<file path="src/rtl/nibble_serial_sub_if.sv">
// Operand/result handshake bundle for nibble_serial_sub.
// NIBBLE_SERIAL_SUB_OVF_EN adds the signed-overflow flag ovf.
interface nibble_serial_sub_if #(
  parameter int unsigned WIDTH = 16
);
  logic             in_valid;
  logic             in_ready;
  logic [WIDTH-1:0] a;
  logic [WIDTH-1:0] b;
  logic             b_in;
  logic             out_valid;
  logic             out_ready;
  logic [WIDTH-1:0] diff;
  logic             b_out;
  logic             busy;
`ifdef NIBBLE_SERIAL_SUB_OVF_EN
  logic             ovf;

  modport master (
    output in_valid, a, b, b_in, out_ready,
    input  in_ready, out_valid, diff, b_out, busy, ovf
  );

  modport slave (
    input  in_valid, a, b, b_in, out_ready,
    output in_ready, out_valid, diff, b_out, busy, ovf
  );
`else
  modport master (
    output in_valid, a, b, b_in, out_ready,
    input  in_ready, out_valid, diff, b_out, busy
  );

  modport slave (
    input  in_valid, a, b, b_in, out_ready,
    output in_ready, out_valid, diff, b_out, busy
  );
`endif
endinterface

</file>
<file path="src/rtl/nibble_serial_sub.sv">
// Nibble-serial subtractor: A - B - b_in, one 4-bit borrow-lookahead slice per clock.
// Optional signed overflow output under NIBBLE_SERIAL_SUB_OVF_EN.
module nibble_serial_sub #(
  parameter int unsigned WIDTH = 16
) (
  input  logic            clk,
  input  logic            rst_n,
  nibble_serial_sub_if.slave bus
);

  localparam int unsigned N     = WIDTH / 4;
  localparam int unsigned IDX_W = (N > 1) ? $clog2(N) : 1;
  localparam int unsigned OFS_W = IDX_W + 2;

  if ((WIDTH % 4) != 0 || WIDTH < 4) begin : g_bad_width
    $error("nibble_serial_sub: WIDTH must be a multiple of 4 and at least 4");
  end

  typedef enum logic [1:0] {
    S_IDLE = 2'd0,
    S_RUN  = 2'd1,
    S_DONE = 2'd2
  } state_t;

  state_t           r_state,     w_state_nxt;
  logic [WIDTH-1:0] r_a,         w_a_nxt;
  logic [WIDTH-1:0] r_b,         w_b_nxt;
  logic [WIDTH-1:0] r_diff,      w_diff_nxt;
  logic             r_borrow,    w_borrow_nxt;
  logic [IDX_W-1:0] r_idx,       w_idx_nxt;
  logic             r_in_ready,  w_in_ready_nxt;
  logic             r_out_valid, w_out_valid_nxt;
  logic             r_busy,      w_busy_nxt;
  logic             r_b_out,     w_b_out_nxt;
`ifdef NIBBLE_SERIAL_SUB_OVF_EN
  logic             r_ovf,       w_ovf_nxt;
`endif

  // Current slice operands
  logic [OFS_W-1:0] w_ofs;
  logic [3:0]       w_sa, w_sb, w_g, w_p, w_sd;
  logic [4:0]       w_c;
  logic             w_last;

  assign w_ofs  = {r_idx, 2'b00};
  assign w_sa   = r_a[w_ofs +: 4];
  assign w_sb   = r_b[w_ofs +: 4];
  assign w_last = (r_idx == IDX_W'(N - 1));

  // Borrow generate / propagate and lookahead borrows for one nibble
  always_comb begin
    w_g    = ~w_sa & w_sb;
    w_p    = ~(w_sa ^ w_sb);
    w_c[0] = r_borrow;
    w_c[1] = w_g[0] | (w_p[0] & r_borrow);
    w_c[2] = w_g[1] | (w_p[1] & w_g[0]) | (w_p[1] & w_p[0] & r_borrow);
    w_c[3] = w_g[2] | (w_p[2] & w_g[1]) | (w_p[2] & w_p[1] & w_g[0])
           | (w_p[2] & w_p[1] & w_p[0] & r_borrow);
    w_c[4] = w_g[3] | (w_p[3] & w_g[2]) | (w_p[3] & w_p[2] & w_g[1])
           | (w_p[3] & w_p[2] & w_p[1] & w_g[0])
           | (w_p[3] & w_p[2] & w_p[1] & w_p[0] & r_borrow);
    w_sd   = w_sa ^ w_sb ^ w_c[3:0];
  end

  // Next-state and next-register logic
  always_comb begin
    w_state_nxt  = r_state;
    w_a_nxt      = r_a;
    w_b_nxt      = r_b;
    w_diff_nxt   = r_diff;
    w_borrow_nxt = r_borrow;
    w_idx_nxt    = r_idx;
    w_b_out_nxt  = r_b_out;
`ifdef NIBBLE_SERIAL_SUB_OVF_EN
    w_ovf_nxt    = r_ovf;
`endif

    case (r_state)
      S_IDLE: begin
        if (bus.in_valid && r_in_ready) begin
          w_a_nxt      = bus.a;
          w_b_nxt      = bus.b;
          w_borrow_nxt = bus.b_in;
          w_idx_nxt    = '0;
          w_diff_nxt   = '0;
`ifdef NIBBLE_SERIAL_SUB_OVF_EN
          w_ovf_nxt    = 1'b0;
`endif
          w_state_nxt  = S_RUN;
        end
      end
      S_RUN: begin
        w_diff_nxt[w_ofs +: 4] = w_sd;
        w_borrow_nxt           = w_c[4];
        if (w_last) begin
          w_idx_nxt   = '0;
          w_b_out_nxt = w_c[4];
`ifdef NIBBLE_SERIAL_SUB_OVF_EN
          w_ovf_nxt   = (r_a[WIDTH-1] ^ r_b[WIDTH-1]) & (w_sd[3] ^ r_a[WIDTH-1]);
`endif
          w_state_nxt = S_DONE;
        end else begin
          w_idx_nxt = r_idx + IDX_W'(1);
        end
      end
      S_DONE: begin
        if (r_out_valid && bus.out_ready) begin
          w_state_nxt = S_IDLE;
        end
      end
      default: begin
        w_state_nxt = S_IDLE;
      end
    endcase

    w_in_ready_nxt  = (w_state_nxt == S_IDLE);
    w_out_valid_nxt = (w_state_nxt == S_DONE);
    w_busy_nxt      = (w_state_nxt != S_IDLE);
  end

  // State and datapath registers, synchronous reset
  always_ff @(posedge clk) begin
    if (!rst_n) begin
      r_state     <= S_IDLE;
      r_a         <= '0;
      r_b         <= '0;
      r_diff      <= '0;
      r_borrow    <= 1'b0;
      r_idx       <= '0;
      r_in_ready  <= 1'b1;
      r_out_valid <= 1'b0;
      r_busy      <= 1'b0;
      r_b_out     <= 1'b0;
`ifdef NIBBLE_SERIAL_SUB_OVF_EN
      r_ovf       <= 1'b0;
`endif
    end else begin
      r_state     <= w_state_nxt;
      r_a         <= w_a_nxt;
      r_b         <= w_b_nxt;
      r_diff      <= w_diff_nxt;
      r_borrow    <= w_borrow_nxt;
      r_idx       <= w_idx_nxt;
      r_in_ready  <= w_in_ready_nxt;
      r_out_valid <= w_out_valid_nxt;
      r_busy      <= w_busy_nxt;
      r_b_out     <= w_b_out_nxt;
`ifdef NIBBLE_SERIAL_SUB_OVF_EN
      r_ovf       <= w_ovf_nxt;
`endif
    end
  end

  assign bus.in_ready  = r_in_ready;
  assign bus.out_valid = r_out_valid;
  assign bus.diff      = r_diff;
  assign bus.b_out     = r_b_out;
  assign bus.busy      = r_busy;
`ifdef NIBBLE_SERIAL_SUB_OVF_EN
  assign bus.ovf       = r_ovf;
`endif

endmodule

</file>
<file path="src/flat_wrapper.sv">
// flat-port wrapper written by rule: the top's interface ports become plain ports
module nibble_serial_sub_flat 
#(
  parameter int unsigned WIDTH = 16
)
  (clk, rst_n, bus_in_valid, bus_a, bus_b, bus_b_in, bus_out_ready, bus_in_ready, bus_out_valid, bus_diff, bus_b_out, bus_busy);
  nibble_serial_sub_if #(.WIDTH(WIDTH)) bus_i ();
  input  logic clk;
  input  logic rst_n;
  input wire logic [$bits(bus_i.in_valid)-1:0] bus_in_valid;
  input wire logic [$bits(bus_i.a)-1:0] bus_a;
  input wire logic [$bits(bus_i.b)-1:0] bus_b;
  input wire logic [$bits(bus_i.b_in)-1:0] bus_b_in;
  input wire logic [$bits(bus_i.out_ready)-1:0] bus_out_ready;
  output wire logic [$bits(bus_i.in_ready)-1:0] bus_in_ready;
  output wire logic [$bits(bus_i.out_valid)-1:0] bus_out_valid;
  output wire logic [$bits(bus_i.diff)-1:0] bus_diff;
  output wire logic [$bits(bus_i.b_out)-1:0] bus_b_out;
  output wire logic [$bits(bus_i.busy)-1:0] bus_busy;
  assign bus_i.in_valid = bus_in_valid;
  assign bus_i.a = bus_a;
  assign bus_i.b = bus_b;
  assign bus_i.b_in = bus_b_in;
  assign bus_i.out_ready = bus_out_ready;
  assign bus_in_ready = bus_i.in_ready;
  assign bus_out_valid = bus_i.out_valid;
  assign bus_diff = bus_i.diff;
  assign bus_b_out = bus_i.b_out;
  assign bus_busy = bus_i.busy;
  nibble_serial_sub #(.WIDTH(WIDTH)) u_core (.clk(clk), .rst_n(rst_n), .bus(bus_i));
endmodule
</file>
<file path="config.mk">
export PLATFORM = ihp-sg13g2
export DESIGN_NAME = nibble_serial_sub_flat
export DESIGN_NICKNAME = d
export VERILOG_FILES = /design/src/rtl/nibble_serial_sub_if.sv /design/src/rtl/nibble_serial_sub.sv /design/src/flat_wrapper.sv
export SDC_FILE = /design/constraint.sdc
export NUM_CORES = 1
export LEC_CHECK = 0
export ABC_CLOCK_PERIOD_IN_PS = 1810
export BUFFER_PORTS_ARGS = -buffer_cell sg13g2_buf_4
export CAP_MARGIN = 20
export CORE_MARGIN = 18
export CORE_UTILIZATION = 56
export CTS_CLUSTER_DIAMETER = 100
export DETAILED_ROUTE_END_ITERATION = 10
export PLACE_DENSITY = 0.77
export SLEW_MARGIN = 20
export SYNTH_ARGS = -nofsm -noshare
export SYNTH_HDL_FRONTEND = slang
export SYNTH_SLANG_ARGS = --single-unit
</file>
<file path="constraint.sdc">
create_clock -name clk -period 1.81 [get_ports clk]
set_input_delay 0.0905 -clock clk [delete_from_list [all_inputs] [get_ports clk]]
set_output_delay 0.0905 -clock clk [all_outputs]
set_load 0.01 [all_outputs]
</file>
==> results of run 1 <==
## layout by cell type, fill, tap and decap left out, drive strengths merged
cell type  count
buf           91
dfrbpq        56
tiehi         56
and2          33
mux2          32
nand4         21
o21ai         18
nand3         15
nor2          12
inv           11
a21oi          9
nand2          9
mux4           8
or4            8
nand2b         7
nor2b          6
xnor2          5
nor3           5
or2            2
a221oi         2
xor2           2
nand3b         1
a21o           1
## flip-flops by register name (all words and copies together), names as in the netlist, 2 cells and up
signal           count
u_core.bus.diff     16
u_core.r_a          16
u_core.r_b          16
u_core.r_idx         2
## cell usage after synthesis, types with 4 or more instances
cell | count | area share
and2_1 | 33 | 0.055
nand2b_1 | 6 | 0.0099
nand2_1 | 8 | 0.011
nand4_1 | 21 | 0.042
nand3_1 | 15 | 0.025
xnor2_1 | 5 | 0.013
inv_1 | 11 | 0.011
o21ai_1 | 18 | 0.030
buf_1 | 12 | 0.016
or4_2 | 6 | 0.018
a21oi_1 | 9 | 0.015
nor2b_1 | 4 | 0.0066
nor2_1 | 12 | 0.016
nor3_1 | 5 | 0.0083
mux4_1 | 8 | 0.056
dfrbpq_1 | 56 | 0.50
mux2_1 | 32 | 0.11
## logic make-up (layout without fill, tap and decap cells)
group	count (synthesis)	in the layout	share of synthesized area
compound gates	30	30	0.05225
xor+xnor	7	7	0.01852
buf+inv	29	102	0.05622
flops	56	56	0.5000
mux	40	40	0.1614
other cells	1	56	0.001323
simple gates	119	119	0.2103
## worst min-delay path by stage
stage | to | slack [ns] | start | cells past startpoint
2_1_floorplan | bus_busy | 0.26 | u_core.bus.busy | 0
5_1_grt | u_core.bus.diff[13] | 0.04 | rst_n | 3
3_3_place_gp | u_core.bus.diff[13] | 0.28 | u_core.bus.diff[13] | 2
3_5_place_dp | u_core.bus.diff[13] | 0.29 | u_core.bus.diff[13] | 2
4_1_cts | u_core.bus.diff[13] | 0.04 | rst_n | 3
6_report | u_core.bus.diff[9] | 0.06 | rst_n | 3
## per-layer routing
layer,track usage,share of wire,routed length [microns],vias up
Metal1,-,-,-,1260
Metal3,0.1133,0.42,4057,56
Metal5,0,0.0023,22,-
Metal4,0,0.030,284,2
Metal2,0.1974,0.55,5228,1015
## cell type report
class | instances | area, sq um | share of cell area
flip-flops and latches | 56 | 2743 | 0.4038
inverters | 11 | 59.88 | 0.008814
clock buffers | 9 | 130.6 | 0.01923
repair buffers | 82 | 1025 | 0.1509
tie cells | 56 | 406.4 | 0.05983
multi-input cells | 196 | 2428 | 0.3574
## power by group
group          total [mW]  internal (mW)  switching, mW
Sequential           1.78           1.75         0.0301
Clock               0.434          0.184          0.250
Combinational       0.367          0.198          0.169
Total                2.58           2.13          0.449
## metrics by stage
step	util	worst slack [ns]	cells	total power, mW
after floorplan	-	0.5409	337	2.073
after global placement	0.7165	0.3734	401	2.160
after detailed placement	0.7165	0.3341	401	2.169
after CTS	0.7305	0.3141	410	2.596
after global routing	0.7305	0.2059	410	2.674
final	0.7305	0.3158	410	2.580
## worst max-delay path, delay by kind of cell (launching register included)
family                 cells  cell delay [ns]
buffers and inverters      2             0.31
AO/OA/AOI/OAI              1             0.06
multiplexers               1             0.28
flip-flops                 1             0.31
AND/OR/NAND/NOR            3             0.41
==> impl_results.md, run 1 <==
* Clk Tree Root Cell: buf_4
* Die area at around 0.018 sq mm
* Rel. slew slack at 0.8596
* Lkg Pwr at 196.4 nW
* Crit path launch type: flip-flop
* Max Cap Viol at 0
* Worst-path clk slew at 0.05 ns
* Residual DRC at 0
* RSZ-0062 raised after global routing: false
* Library cells used by synthesis at 31
* Area Growth Syn to Fin at 23.81%
* GR Overflow Total at 0
* Reg2reg path depth at 7
* Post-Syn Area per Cell at roughly 20 sq um
* PwrDens at between 300 and 400 mW/mm^2
* Crit-path slowest cell: dfrbpq_1
* Core box area at 0.009299 sq mm
* Port Buffers at 56
* Main synth FF type: dfrbpq_1
* H-tree Lvls at 3
* Least-Margin Pin Slew at about 0.35 ns
* Finished Cell Area at a little under 0.007 sq mm
* Final setup fails at 0
* Min-Delay Path Class: primary input to flip-flop
* Seq cells post-synth at 56
* CTS tree: done
* Slowest cell delay on critical path at between 0.3 and 0.4 ns
* Crit Reg-Reg Startpoint: u_core.r_idx[0]
* Top Ports at 57
* Post-CTS Resized at 0
* Layout fillers at 439
* Final wirelength at around 9600 microns
* Worst vdd ir at ~4 mV
* GR Util All Layers at 0.07519
* R2r setup slk at ~0.32 ns
* Vias per std cell at 5.690
* Nets at around 450
* Initial antenna violation count at 0
* Hold WS at between 0.05 and 0.06 ns
* Drt initial violations at about 110
* Largest net degree at the start of global routing at 9
* Critical path class: flip-flop to flip-flop
* Vias in the first global route at 2,423
* Chip Width at ~130 microns
* Fin crit period at 1.494 ns
* Total CTS buffers at 9
* Post-DR wirelength/cell at roughly 23 microns
* WP data arrival at between 1.5 and 2 ns
* Achievable Freq at around 670 MHz
* CP required at between 1.5 and 2 ns
* GP Congestion at 0.4909
* Status: completed
* # Taps at 0
* Rows at 25
* CTS Hold Buffers Added at 0
* Period utilization at 0.8255
* CP endpoint: u_core.bus.diff[11]
* Share of cells above drive strength 1 at 0.1878
* Dpl hpwl at between 7000 and 8000 microns
* CP startpoint: u_core.r_idx[0]
* Worst skew pair latency at around 0.23 ns
* Clock skew at between 0.005 and 0.006 ns
* Antenna-violating nets left at 0
* Worst Path Max Fanout at 8
* Worst R2R End: u_core.bus.diff[11]
* CP endpoint kind: flip-flop
* Yosys warns at 1
* Final hold vios at 0
* Fin Setup TNS at 0 ns
* Final Max Slew Viols at 0
* Ant. Diodes at 0
* Clk buf depth at 2
* Dpl cell area at 0.006662 sq mm
* Global-route wire length before repair at between 15,000 and 20,000 microns
* Post-synthesis sequential area ratio at 0.5000
* Post-synthesis cell count at 282
* Clk sink count at 56
* Post-synthesis instance area at approximately 0.0055 sq mm
* Post-CTS Setup Bufs at 0
* Max-fanout violation count at 0
* Worst-path cell chain: buf_8 > mux4_1 > nor2b_2 > a221oi_1 > buf_1 > or4_2 > nand4_1
* Die Y at approximately 130 microns
* DRT Pass-1 Iters at 4
* Vias at roughly 2,300
* Initial Utilization at 0.5900
(Power assumes the default switching activity.)
==> run 2, diff against run 1 <==
ABC_CLOCK_PERIOD_IN_PS = 1300   (was 1810)
CORE_UTILIZATION = 51   (was 56)
PLACE_DENSITY = 0.74   (was 0.77)
clock period = 1.3 ns   (was 1.81 ns; I/O delays follow)
==> impl_results.md, run 2 (same netlist as run 1, synthesis figures left out) <==
* Clk Tree Root Cell: buf_4
* Min-Delay Path Class: primary input to flip-flop
* Vias at roughly 2,400
* Comb pwr share at 0.155
* GP Congestion at 0.5006
* Rel. slew slack at 0.9064
* Sw Share at 0.1722
* Achievable Freq at 776.8 MHz
* Lkg Pwr at ~260 nW
* CP endpoint: u_core.bus.diff[3]
* Core box area at 0.01053 sq mm
* Share of cells above drive strength 1 at 0.2127
* Worst Path Max Fanout at 5
* CP required at about 1.4 ns
* Most common library cell in the layout ignoring fill and taps: buf_4
* Top delay family on crit path: simple AND/OR/NAND/NOR gates
* Crit path launch type: flip-flop
* Total CTS buffers at 9
* Sw Pwr at between 0.6 and 0.7 mW
* Clk buf depth at 2
* Finished Cell Area at roughly 0.0071 sq mm
* Die area at 0.01952 sq mm
* Ant. Diodes at 0
* CP startpoint: u_core.r_idx[0]
* Period utilization at 0.9903
* DRT Pass-1 Iters at 4
* Largest net degree at the start of global routing at 9
* Power after layout at ~3.6 mW
* Dpl cell area at approximately 0.0069 sq mm
* Area Growth Syn to Fin at 29.13%
* Worst skew pair latency at about 0.24 ns
* Setup ws final at around 0.013 ns
* Crit Reg-Reg Startpoint: u_core.r_idx[0]
* Residual DRC at 0
* Worst R2R End: u_core.bus.diff[3]
* Nets at 481
* Final hold vios at 0
* Levels on crit path at 6
* H-tree Lvls at 3
* GR Overflow Total at 0
* Vias per std cell at between 5 and 6
* Max Cap Viol at 0
* Clock power share at 0.163
* Global-route wire length before repair at approximately 16,000 microns
* Reg2reg path depth at 6
* # Taps at 0
* Post-DR wirelength/cell at around 22 microns
* Max-fanout violation count at 0
* Sequential power share at 0.682
* Clk sink count at 56
* WHS Path Cells at 3
* Dpl hpwl at 8160 microns
* Initial antenna violation count at 0
* Vias in the first global route at around 2,500
* Drt initial violations at around 150
* Final wirelength at between 9000 and 10,000 microns
* Crit-path slowest cell: mux4_1
* Clock skew at approximately 0.0086 ns
* RSZ-0062 raised after global routing: true
* Status: completed
* Antenna-violating nets left at 0
* Min-delay src: bus_a[14]
* Rows at 27
* Final Max Slew Viols at 0
* CP endpoint kind: flip-flop
* Port Buffers at 56
* Final Non-Filler Cells at 442
* Dpl cells at 427
* Final setup fails at 0
* Fin crit period at between 1 and 1.5 ns
* Initial Utilization at 0.5209
* Dpl ws at -0.02665 ns
* Worst vdd ir at 3.732 mV
* GR Util All Layers at 0.07187
* Die Y at about 140 microns
* Worst-path cell chain: buf_8 > mux4_1 > nor2b_1 > and2_1 > nand3_1 > nand4_1
* Slowest cell delay on critical path at approximately 0.27 ns
* Top Ports at 57
* PwrDens at between 500 and 600 mW/mm^2
* Least-Margin Pin Slew at around 0.23 ns
* Chip Width at 139.7 microns
* WP data arrival at around 1.4 ns
* Worst-path clk slew at approximately 0.05 ns
* CTS tree: done
* CTS Hold Buffers Added at 0
* R2r setup slk at about 0.013 ns
* Internal power at 3.004 mW
* Worst path bufs/invs at 1
* Critical path class: flip-flop to flip-flop
* Layout fillers at 531
* Fin Setup TNS at 0 ns
* Commonest non-fill, non-tap cells in the layout: buf_4 (68), tiehi (56), dfrbpq_1 (55)
-- run 2: changes by cell type in the layout (fill, tap and decap cells not counted), sizes merged --
cell  before  now
buf       91  123
-- run 2: worst min path at each step --
stage | end
floorplan | bus_busy
global placement | u_core.bus.diff[9]
detailed placement | bus_busy
CTS | u_core.r_b[14]
global route | u_core.r_a[6]
finish | u_core.r_a[14]
-- run 2: layout make-up --
type,count,area [sq um],area share
Clock buffer,9,130.6,0.01844
Tie cell,56,406.4,0.05736
Sequential cell,56,2745,0.3875
Inverter,11,59.88,0.008451
Timing Repair Buffer,114,1310,0.1849
Multi-Input combinational cell,196,2433,0.3434
-- run 2: worst reg2reg max path, delay by kind of cell, from the launching register on --
family	cells	stage delay [ns]
simple gates	4	0.61
flops	1	0.21
mux	1	0.27
buf+inv	1	0.09
-- run 2: metal layers --
layer	global-route usage	wire (microns)	up-vias
Metal3	0.1086	4251	42
Metal4	0.002894	318	0
Metal5	0	0	-
Metal1	-	-	1328
Metal2	0.1862	5289	1037
-- run 2: power by group through the flow --
stage               registers, mW  logic [mW]  clock network [mW]
floorplan                    2.50       0.390                   0
global placement             2.51       0.533                   0
detailed placement           2.51       0.541                   0
CTS                          2.48       0.543               0.616
global route                 2.48       0.612               0.676
finish                       2.48       0.562               0.592
-- run 2: timing repair --
action	in CTS	in global routing
pin swaps	0	12
endpoints found under the setup margin	16	18
endpoints found under the hold margin	0	0
setup buffers	0	6
gates resized for setup	1	5
-- run 2: per-stage QoR --
stage,util,hold slack (ns)
2_1_floorplan,-,0.2323
3_3_place_gp,0.6546,0.2870
3_5_place_dp,0.6546,0.2904
4_1_cts,0.6672,0.07311
5_1_grt,0.6727,0.05702
6_report,0.6727,0.08731
==> run 3, diff against run 2 <==
CORE_UTILIZATION = 31   (was 51)
PLACE_DENSITY = 0.47   (was 0.74)
==> impl_results.md, run 3 (same netlist as run 1, synthesis figures left out) <==
* Status: complete, but fails checks
* Violated checks: negative setup slack
* Final wirelength at around 11,000 microns
* Initial Utilization at 0.3223
* Total CTS buffers at 9
* Worst-path cell chain: buf_8 > buf_2 > mux4_1 > nand2b_1 > nand2_2 > buf_8 > o21ai_1 > nand4_1
* PwrDens at roughly 520 mW/mm^2
* Sequential power share at 0.656
* Worst-path clk slew at roughly 0.050 ns
* GR Overflow Total at 0
* Hold EP: u_core.r_a[0]
* RSZ-0062 raised after global routing: true
* Levels on crit path at 8
* Share of cells above drive strength 1 at 0.2455
* Global-route wire length before repair at about 17,000 microns
* Die area at 0.02857 sq mm
* Ant. Diodes at 0
* Initial antenna violation count at 0
* Reg2reg path depth at 8
* Top Ports at 57
* Post-DR wirelength/cell at roughly 25 microns
* Crit-path slowest cell: mux4_1
* # Taps at 0
* Nets at 487
* Sw Share at 0.1848
* Setup ws final at -0.02019 ns
* Achievable Freq at between 700 and 800 MHz
* Sw Pwr at roughly 0.70 mW
* Final Non-Filler Cells at around 450
* Most common library cell in the layout ignoring fill and taps: buf_4
* Fin crit period at ~1.3 ns
* Finished Cell Area at ~0.0073 sq mm
* WHS Path Cells at 3
* Rel. slew slack at 0.9088
* Clk Tree Root Cell: buf_4
* Final Max Slew Viols at 0
* Core box area at about 0.017 sq mm
* Clock power share at 0.169
* Worst path bufs/invs at 3
* Internal power at 3.071 mW
* Port Buffers at 56
* Critical path class: flip-flop to flip-flop
* Clk buf depth at 2
* Slowest cell delay on critical path at 0.28 ns
* Most frequent CP cell: buf_8
* Commonest non-fill, non-tap cells in the layout: buf_4 (67), tiehi (56), dfrbpq_1 (55)
* Least-Margin Pin Slew at between 0.2 and 0.25 ns
* CP endpoint kind: flip-flop
* Largest net degree at the start of global routing at 9
* Vias in the first global route at 2,612
* Lkg Pwr at about 650 nW
* Crit path launch type: flip-flop
* Drt initial violations at 90
* Worst Path Max Fanout at 8
* Hold WS at around 0.078 ns
* Final hold vios at 0
* Die Y at between 150 and 200 microns
* Multi-input gate area at 0.002480 sq mm
* Dpl cell area at slightly below 0.007 sq mm
* Fin Setup TNS at -0.02019 ns
* R2r setup slk at -0.02 ns
* Worst skew pair latency at about 0.25 ns
* DRT Pass-1 Iters at 4
* Area Growth Syn to Fin at 32.47%
* Crit Reg-Reg Startpoint: u_core.r_idx[0]
* Chip Width at ~170 microns
* Min-Delay Path Class: primary input to flip-flop
* Power after layout at 3.768 mW
* Max-fanout violation count at 0
* Min-delay src: bus_a[0]
* CTS Hold Buffers Added at 0
* Worst vdd ir at about 3.6 mV
* Top delay family on crit path: simple AND/OR/NAND/NOR gates
* Final setup fails at 1
* Vias at roughly 2,500
* Dpl cells at 430
* H-tree Lvls at 3
* WP data arrival at approximately 1.4 ns
* Period utilization at 1.016
* Residual DRC at 0
* Rows at 34
* CP required at approximately 1.4 ns
* Antenna-violating nets left at 0
* Register area at 0.002745 sq mm
* Max Cap Viol at 0
* Vias per std cell at 5.471
* Layout fillers at roughly 1,000
* GR Util All Layers at 0.05540
* Worst R2R End: u_core.bus.diff[15]
* Clk sink count at 56
* Dpl hpwl at around 8900 microns
* GP Congestion at between 0.4 and 0.5
* Comb pwr share at 0.175
* Clock skew at 0.01100 ns
* CTS tree: done
==> run 3: worst reg2reg max path, stage by stage (launching register included) <==
cell and delay (ns):
dfrbpq_2 0.21, buf_8 0.09, buf_2 0.09, mux4_1 0.28
nand2b_1 0.09, nand2_2 0.10, buf_8 0.10, o21ai_1 0.09
nand4_1 0.13
==> run 3: worst max-delay path by stage <==
stage               slack, ns             endpoint       startpoint
global route            -0.10  u_core.bus.diff[15]  u_core.r_idx[0]
global placement        -0.02   u_core.bus.diff[3]  u_core.r_idx[0]
finish                  -0.02  u_core.bus.diff[15]  u_core.r_idx[0]
detailed placement      -0.05   u_core.bus.diff[3]  u_core.r_idx[0]
CTS                     -0.02   u_core.bus.diff[3]  u_core.r_idx[0]
floorplan                0.03  u_core.bus.diff[10]  u_core.r_idx[0]
==> run 3: area by class of cell <==
| cell class | instances | area share |
|---|---|---|
| flip-flops and latches | 56 | 0.3777 |
| multi-input cells | 196 | 0.3412 |
| repair buffers | 120 | 0.1990 |
| tie cells | 56 | 0.05592 |
| clock buffers | 9 | 0.01797 |
| inverters | 11 | 0.008238 |
==> run 3: layer usage <==
layer	global-route usage	wire length [microns]	vias up
Metal4	0.003521	319	0
Metal1	-	-	1335
Metal3	0.08849	4975	43
Metal5	0	0	-
Metal2	0.1354	6004	1073
==> run 3: repair_timing <==
item,in CTS,in global routing
pin swaps,12,16
setup endpoints to repair,14,20
setup buffers,4,6
gates resized for setup,5,21
==> run 3: power groups by stage <==
stage / sequential, mW / clock, mW / combinational, mW
2_1_floorplan: 2.50 / 0 / 0.390
3_3_place_gp: 2.51 / 0 / 0.557
3_5_place_dp: 2.51 / 0 / 0.561
4_1_cts: 2.47 / 0.668 / 0.575
5_1_grt: 2.48 / 0.723 / 0.724
6_report: 2.47 / 0.637 / 0.659
==> run 3: metrics by stage <==
step	utilization	setup slack [ns]
final	0.4269	-0.02019
after global routing	0.4269	-0.1026
after CTS	0.4153	-0.02470
after detailed placement	0.4054	-0.05381
after global placement	0.4054	-0.02230
after floorplan	-	0.03091
